**src/rtl/bu_iq_pkg.sv**
```systemverilog
// Shared definitions for the branch-unit issue queue.
//
// Holds the datapath width constants and the packed entry record that
// every queue slot stores. The slot and the top level both import this.
package bu_iq_pkg;

    localparam int DATA_W = 32;
    localparam int TAG_W  = 6;
    localparam int CW_W   = 4;
    localparam int OP_W   = 6;

    // One buffered branch/jump micro-op. A source is usable for issue only
    // once its rdy bit is set; until then its val field is meaningless.
    typedef struct packed {
        logic              valid;
        logic [OP_W-1:0]   op;
        logic [DATA_W-1:0] imm;
        logic [DATA_W-1:0] pc;
        logic [TAG_W-1:0]  src1_tag;
        logic              src1_rdy;
        logic [DATA_W-1:0] src1_val;
        logic [TAG_W-1:0]  src2_tag;
        logic              src2_rdy;
        logic [DATA_W-1:0] src2_val;
        logic [TAG_W-1:0]  phydst;
        logic [CW_W-1:0]   cw;
    } iq_entry_t;

    // True when a broadcast is live and carries the tag a source waits on.
    function automatic logic tag_hit(input logic             bus_valid,
                                     input logic [TAG_W-1:0] bus_tag,
                                     input logic [TAG_W-1:0] src_tag);
        return bus_valid && (bus_tag == src_tag);
    endfunction

endpackage

```
**src/rtl/bu_iq_slot.sv**
```systemverilog
// One entry register of the collapsing issue queue.
//
// Each cycle the slot picks its next contents from one of three sources:
// the dispatch port, the slot directly above it (queue collapse), or
// itself (hold). The chosen contents then pass through the operand
// wakeup logic, so a source that matches a live broadcast is captured
// regardless of which path delivered it. This single post-mux wakeup is
// what gives the dispatch bypass and keeps a wakeup from being lost on
// an entry that is moving down a slot in the same cycle.
//
// Ports:
//   clk, rst        clock; clear is a synchronous kill of the entry
//   clear           invalidate the entry at the edge (reset or flush)
//   load_disp       take disp_entry (wins over shift)
//   shift           take upper_entry (queue collapse)
//   disp_entry      incoming dispatch record
//   upper_entry     contents of the next-younger slot
//   cdb0_*, cdb1_*  result broadcast buses; cdb0 wins on a double match
//   entry           registered slot contents
module bu_iq_slot
    import bu_iq_pkg::*;
(
    input  logic              clk,
    input  logic              clear,
    input  logic              load_disp,
    input  logic              shift,
    input  iq_entry_t         disp_entry,
    input  iq_entry_t         upper_entry,
    input  logic              cdb0_valid,
    input  logic [TAG_W-1:0]  cdb0_tag,
    input  logic [DATA_W-1:0] cdb0_data,
    input  logic              cdb1_valid,
    input  logic [TAG_W-1:0]  cdb1_tag,
    input  logic [DATA_W-1:0] cdb1_data,
    output iq_entry_t         entry
);

    iq_entry_t base;
    iq_entry_t next_entry;

    always_comb begin
        base = entry;
        if (load_disp) begin
            base = disp_entry;
        end else if (shift) begin
            base = upper_entry;
        end

        next_entry = base;
        if (base.valid && !base.src1_rdy) begin
            if (tag_hit(cdb0_valid, cdb0_tag, base.src1_tag)) begin
                next_entry.src1_rdy = 1'b1;
                next_entry.src1_val = cdb0_data;
            end else if (tag_hit(cdb1_valid, cdb1_tag, base.src1_tag)) begin
                next_entry.src1_rdy = 1'b1;
                next_entry.src1_val = cdb1_data;
            end
        end
        if (base.valid && !base.src2_rdy) begin
            if (tag_hit(cdb0_valid, cdb0_tag, base.src2_tag)) begin
                next_entry.src2_rdy = 1'b1;
                next_entry.src2_val = cdb0_data;
            end else if (tag_hit(cdb1_valid, cdb1_tag, base.src2_tag)) begin
                next_entry.src2_rdy = 1'b1;
                next_entry.src2_val = cdb1_data;
            end
        end
    end

    always_ff @(posedge clk) begin
        if (clear) begin
            entry <= '0;
        end else begin
            entry <= next_entry;
        end
    end

endmodule

```
**src/rtl/bu_issue_queue.sv**
```systemverilog
// Branch-unit issue queue and scheduler.
//
// Buffers dispatched branch/jump micro-ops in a collapsing queue (slot 0
// is oldest, valid slots are contiguous from 0), captures operands from
// two result broadcast buses, and issues at most one ready op per cycle,
// oldest first, through a registered output stage.
//
// Dispatch handshake: a dispatch transfers at an edge exactly when
// disp_valid && disp_ready && !flush in the cycle before it. disp_ready
// depends only on the registered occupancy, so it never reacts to a
// same-cycle issue; a full queue refuses dispatch even when it is about
// to issue. The issue side has no back-pressure: ex_en is a one-cycle
// valid pulse per issued op.
//
// Ports:
//   clk, rst               clock, synchronous active-high reset
//   flush                  kill all entries and any pending issue
//   disp_*                 dispatch request and op fields
//   cdb0_*, cdb1_*         result broadcast buses
//   ex_en, ex_*            issued op to the branch unit
//   occupancy              number of valid entries
module bu_issue_queue
    import bu_iq_pkg::*;
#(
    parameter int DEPTH = 4
) (
    input  logic                       clk,
    input  logic                       rst,
    input  logic                       flush,
    input  logic                       disp_valid,
    output logic                       disp_ready,
    input  logic [OP_W-1:0]            disp_op,
    input  logic [DATA_W-1:0]          disp_imm,
    input  logic [DATA_W-1:0]          disp_pc,
    input  logic [TAG_W-1:0]           disp_src1_tag,
    input  logic [TAG_W-1:0]           disp_src2_tag,
    input  logic                       disp_src1_rdy,
    input  logic                       disp_src2_rdy,
    input  logic [DATA_W-1:0]          disp_src1_val,
    input  logic [DATA_W-1:0]          disp_src2_val,
    input  logic [TAG_W-1:0]           disp_phydst,
    input  logic [CW_W-1:0]            disp_cw,
    input  logic                       cdb0_valid,
    input  logic                       cdb1_valid,
    input  logic [TAG_W-1:0]           cdb0_tag,
    input  logic [TAG_W-1:0]           cdb1_tag,
    input  logic [DATA_W-1:0]          cdb0_data,
    input  logic [DATA_W-1:0]          cdb1_data,
    output logic                       ex_en,
    output logic [OP_W-1:0]            ex_op,
    output logic [DATA_W-1:0]          ex_imm,
    output logic [DATA_W-1:0]          ex_src1,
    output logic [DATA_W-1:0]          ex_src2,
    output logic [DATA_W-1:0]          ex_pc,
    output logic [TAG_W-1:0]           ex_phydst,
    output logic [CW_W-1:0]            ex_cw,
    output logic [$clog2(DEPTH+1)-1:0] occupancy
);

    localparam int CNT_W = $clog2(DEPTH+1);

    iq_entry_t        slot_q  [DEPTH];
    iq_entry_t        upper_q [DEPTH];
    iq_entry_t        disp_entry;
    logic [DEPTH-1:0] ready_vec;
    logic [DEPTH-1:0] load_disp;
    logic [DEPTH-1:0] shift;

    logic              sel_valid;
    logic [CNT_W-1:0]  sel_idx;
    logic [OP_W-1:0]   sel_op;
    logic [DATA_W-1:0] sel_imm;
    logic [DATA_W-1:0] sel_pc;
    logic [DATA_W-1:0] sel_src1;
    logic [DATA_W-1:0] sel_src2;
    logic [TAG_W-1:0]  sel_phydst;
    logic [CW_W-1:0]   sel_cw;

    logic              accept;
    logic              clear;
    logic [CNT_W-1:0]  disp_slot;

    assign disp_ready = (occupancy != CNT_W'(DEPTH));
    assign accept     = disp_valid && disp_ready && !flush;
    assign clear      = rst || flush;
    // After the same-cycle issue collapses the queue, the first free slot
    // is one lower than the registered count.
    assign disp_slot  = occupancy - CNT_W'(sel_valid);

    always_comb begin
        disp_entry          = '0;
        disp_entry.valid    = 1'b1;
        disp_entry.op       = disp_op;
        disp_entry.imm      = disp_imm;
        disp_entry.pc       = disp_pc;
        disp_entry.src1_tag = disp_src1_tag;
        disp_entry.src1_rdy = disp_src1_rdy;
        disp_entry.src1_val = disp_src1_val;
        disp_entry.src2_tag = disp_src2_tag;
        disp_entry.src2_rdy = disp_src2_rdy;
        disp_entry.src2_val = disp_src2_val;
        disp_entry.phydst   = disp_phydst;
        disp_entry.cw       = disp_cw;
    end

    // Oldest-first select: scan from the top down so the last hit written
    // is the lowest ready index.
    always_comb begin
        sel_valid  = 1'b0;
        sel_idx    = '0;
        sel_op     = '0;
        sel_imm    = '0;
        sel_pc     = '0;
        sel_src1   = '0;
        sel_src2   = '0;
        sel_phydst = '0;
        sel_cw     = '0;
        for (int i = DEPTH - 1; i >= 0; i--) begin
            if (ready_vec[i]) begin
                sel_valid  = 1'b1;
                sel_idx    = CNT_W'(i);
                sel_op     = slot_q[i].op;
                sel_imm    = slot_q[i].imm;
                sel_pc     = slot_q[i].pc;
                sel_src1   = slot_q[i].src1_val;
                sel_src2   = slot_q[i].src2_val;
                sel_phydst = slot_q[i].phydst;
                sel_cw     = slot_q[i].cw;
            end
        end
    end

    for (genvar i = 0; i < DEPTH; i++) begin : g_slot
        if (i == DEPTH - 1) begin : g_last
            assign upper_q[i] = '0;
        end else begin : g_inner
            assign upper_q[i] = slot_q[i+1];
        end

        assign ready_vec[i] = slot_q[i].valid && slot_q[i].src1_rdy && slot_q[i].src2_rdy;
        assign load_disp[i] = accept && (disp_slot == CNT_W'(i));
        // Every slot at or above the issued one takes its upper neighbour.
        assign shift[i]     = sel_valid && (CNT_W'(i) >= sel_idx);

        bu_iq_slot u_slot (
            .clk         (clk),
            .clear       (clear),
            .load_disp   (load_disp[i]),
            .shift       (shift[i]),
            .disp_entry  (disp_entry),
            .upper_entry (upper_q[i]),
            .cdb0_valid  (cdb0_valid),
            .cdb0_tag    (cdb0_tag),
            .cdb0_data   (cdb0_data),
            .cdb1_valid  (cdb1_valid),
            .cdb1_tag    (cdb1_tag),
            .cdb1_data   (cdb1_data),
            .entry       (slot_q[i])
        );
    end

    always_ff @(posedge clk) begin
        if (clear) begin
            occupancy <= '0;
        end else begin
            occupancy <= occupancy - CNT_W'(sel_valid) + CNT_W'(accept);
        end
    end

    // Flush drops the pending issue but leaves the data fields alone;
    // only reset zeroes them.
    always_ff @(posedge clk) begin
        if (rst) begin
            ex_en     <= 1'b0;
            ex_op     <= '0;
            ex_imm    <= '0;
            ex_src1   <= '0;
            ex_src2   <= '0;
            ex_pc     <= '0;
            ex_phydst <= '0;
            ex_cw     <= '0;
        end else if (flush) begin
            ex_en <= 1'b0;
        end else begin
            ex_en <= sel_valid;
            if (sel_valid) begin
                ex_op     <= sel_op;
                ex_imm    <= sel_imm;
                ex_src1   <= sel_src1;
                ex_src2   <= sel_src2;
                ex_pc     <= sel_pc;
                ex_phydst <= sel_phydst;
                ex_cw     <= sel_cw;
            end
        end
    end

endmodule

```
**config.mk**
```make
export PLATFORM = asap7
export DESIGN_NAME = bu_issue_queue
export DESIGN_NICKNAME = d
export VERILOG_FILES = /design/src/rtl/bu_iq_pkg.sv /design/src/rtl/bu_iq_slot.sv /design/src/rtl/bu_issue_queue.sv
export SDC_FILE = /design/constraint.sdc
export NUM_CORES = 2
export LEC_CHECK = 0
export ABC_AREA = 0
export BUFFER_PORTS_ARGS = -buffer_cell BUFx2_ASAP7_75t_R
export CAP_MARGIN = 0
export CORE_MARGIN = 1
export CORE_UTILIZATION = 44
export CORNER = BC
export CTS_CLUSTER_DIAMETER = 40
export CTS_CLUSTER_SIZE = 10
export DETAILED_ROUTE_END_ITERATION = 8
export GPL_TIMING_DRIVEN = 0
export PLACE_DENSITY = 0.69
export SETUP_SLACK_MARGIN = 50.0
export SYNTH_ARGS = -nofsm -noshare
export SYNTH_HDL_FRONTEND = slang
export SYNTH_HIERARCHICAL = 1
export SYNTH_MINIMUM_KEEP_SIZE = 0
export SYNTH_SLANG_ARGS = --single-unit
```
**constraint.sdc**
```tcl
# times in ps, capacitances in fF
create_clock -name clk -period 560 [get_ports clk]
set_input_delay 84 -clock clk [delete_from_list [all_inputs] [get_ports clk]]
set_output_delay 84 -clock clk [all_outputs]
set_load 10 [all_outputs]
```
==> flow_summary.yaml <==
setup_path:
  critPathSlowestCell: "AND5x2"
  critPathCaptureType: "flip-flop"
  path_class: "flip-flop to flip-flop"
  critPathRequiredTime_ps: 621
  crit_path_max_fanout: 12
  crit_family: "buffers and inverters"
  cp_num_buf_inv: 6
  cpPeakStageDelay_ps: 44
  path_cells: "INVx1 -> NAND3x2 -> INVx2 -> BUFx2 -> BUFx2 -> BUFx6f -> AND2x2 -> OR3x2 -> NAND3x1 -> AND5x2 -> AND2x4 -> OAI21x1 -> BUFx3 -> AOI221x1"
  crit_path_start_kind: "flip-flop"
  cp.arrival_ps: 559
  path_common_cell: "BUFx2"
route:
  wirelength_mm: 28.2
  vias: 68500
  drc_errors: 0
  wl_m4_mm: 4.12
  dr.pass1.iters: 6
  wl_m2_mm: 8.87
  viasPerCell: 8.65
  wire_per_inst_um: 3.57
  m3_length_mm: 13.1
  drt_iter0_markers: 1751
  antenna_left: 0
sta:
  finalSetupViolCount: 0
  period_share_pct: 88.9
  drv_slew: 0
  tightest_slew_ps: 145
  skew_ps: 9.32
  setup_tns_ps: 0
  clock.fmax_mhz: 2010
  finalCriticalPeriod_ps: 498
  finalHoldViolCount: 0
  rsz0062_at_grt: "no"
  fin_ws_ps: 61.9
  slew-limit-headroom_pct: 54.6
cts:
  clk_pin_slew_ps: 9
  holdBufCountCts: 0
  cts_buffers: 88
  cts_setup_buffers: 0
  clkLatencyLatePin_ps: 81
  cts_buffer_depth: 3
  htree_levels: 3
  cts_tree: "built"
  cts_resized: 2
  clock-root-buffer: "BUFx16f"
  cts.sinks: 784
outcome:
  status: "finished clean"
die:
  initial_core_util_pct: 44.4
  dieArea_um2: 2020
  pin_count: 389
  die_x_um: 44.9
  rows: 158
  core_um2: 1830
  fp.dieH_um: 44.9
power_and_ir_drop:
  power_frac_comb_pct: 8.3
  p_leak_nw: 655
  netSwitchingPower_mw: 1.27
  powerDensity_nw_per_um2: 6300
  vdd_drop_max_mv: 5.12
  pwr-share-seq_pct: 38.2
  p_total_mw: 5.66
  switching_share_pct: 22.4
  p_int_mw: 4.39
  clkPwrFrac_pct: 53.5
synth:
  yosys_warnings: 36
  avgSynthCellArea_um2: 0.118
  syn_inst: 6874
  syn_area_um2: 811
placement:
  dp_hpwl_mm: 21.7
  portBuffers: 387
  gp_congestion: 0.702
  dp_slack_ps: 18.8
global_routing:
  grt_max_degree: 21
  grt_pass1_wl_mm: 38.5
  grt-ovfl-total: 0
  grt_pass1_vias: 59700
  grt.total_usage_pct: 16.1
final_layout:
  nets: 7752
  diodes: 0
  multi_input_area_um2: 485
  fillCellCount: 9615
  drive_above_1_share_pct: 38.7
  regArea_um2: 229
  area_delta_synth_final_pct: 10.7
job:
  maxCapViolCount: 0
worst_hold_path:
  min_path_type: "input port to flip-flop"
==> per-layer routing <==
metal / track usage, % / vias to the layer above / share of wire, %
M2: 32.6 / 36600 / 31
M1: - / 24800 / -
M6: 0.244 / 13 / 0.24
M3: 32.3 / 6020 / 47
M7: 0.271 / - / 0.20
M5: 7.17 / 44 / 7.0
M4: 6.49 / 927 / 15
==> area by class of cell <==
cell class | count | share of cell area, %
clock inverters | 7 | 0.213
clock buffers | 89 | 4.22
multi-input cells | 4427 | 54.0
plain buffers | 651 | 6.01
flip-flops and latches | 784 | 25.5
well taps | 396 | 1.29
tie cells | 163 | 0.794
repair buffers | 387 | 3.14
inverters | 1010 | 4.92
==> power groups by stage <==
stage | combinational (mW) | clock [mW] | sequential (mW)
3_3_place_gp | 0.455 | 0 | 2.22
6_report | 0.469 | 3.03 | 2.16
3_5_place_dp | 0.458 | 0 | 2.22
5_1_grt | 0.478 | 3.11 | 2.16
4_1_cts | 0.459 | 3.02 | 2.16
2_1_floorplan | 0.290 | 0 | 2.22
==> placed cells by master, fill, tap and decap left out, drive strengths merged <==
master   count
NOR2       587
AND3       339
AOI22       40
AND4        14
AND2       569
OR5          1
INV       1013
CKINVDC      4
AOI221      48
AND5        21
OA22         4
AOI211       4
AO31       252
XOR2        12
TIEHI        4
NOR3        33
NAND3       10
AO21       383
NAND2      143
AOI21      173
OA21       271
OR2         30
AO32       177
OAI21       40
XNOR2       10
AO221      148
OR3        519
AO33         1
OA211      577
OA31         4
DFFHQN     784
TIELO      159
OR4         17
BUF       1127
==> stage by stage <==
step / util, % / hold slack (ps) / area, um2 / instances
floorplan: - / 46.0 / 818 / 7035
global placement: 46.9 / 47.5 / 858 / 7818
detailed placement: 46.9 / 47.0 / 858 / 7818
CTS: 49.1 / 12.3 / 898 / 7914
global route: 49.1 / 21.8 / 898 / 7914
finish: 49.1 / 26.5 / 898 / 7914
==> sequential cells by signal, indices dropped and copies added, names as in the netlist <==
name                 count
ex_src2                 32
g_slot.u_slot/entry    636
ex_pc                   32
occupancy                3
ex_imm                  32
ex_op                    6
ex_en                    1
ex_cw                    4
ex_src1                 32
ex_phydst                6
==> path summary, 6_finish.rpt <==
check	cells past startpoint	from	slack, ps	end
worst max-delay path	14	g_slot[0].u_slot/entry[158]	62	g_slot[0].u_slot/entry[63]
worst min-delay path	2	disp_imm[24]	27	g_slot[3].u_slot/entry[144]
worst max register to register	14	g_slot[0].u_slot/entry[158]	62	g_slot[0].u_slot/entry[63]
worst min register to register	2	ex_pc[11]	48	ex_pc[11]
Note: power is estimated with default switching activity, not from simulation.
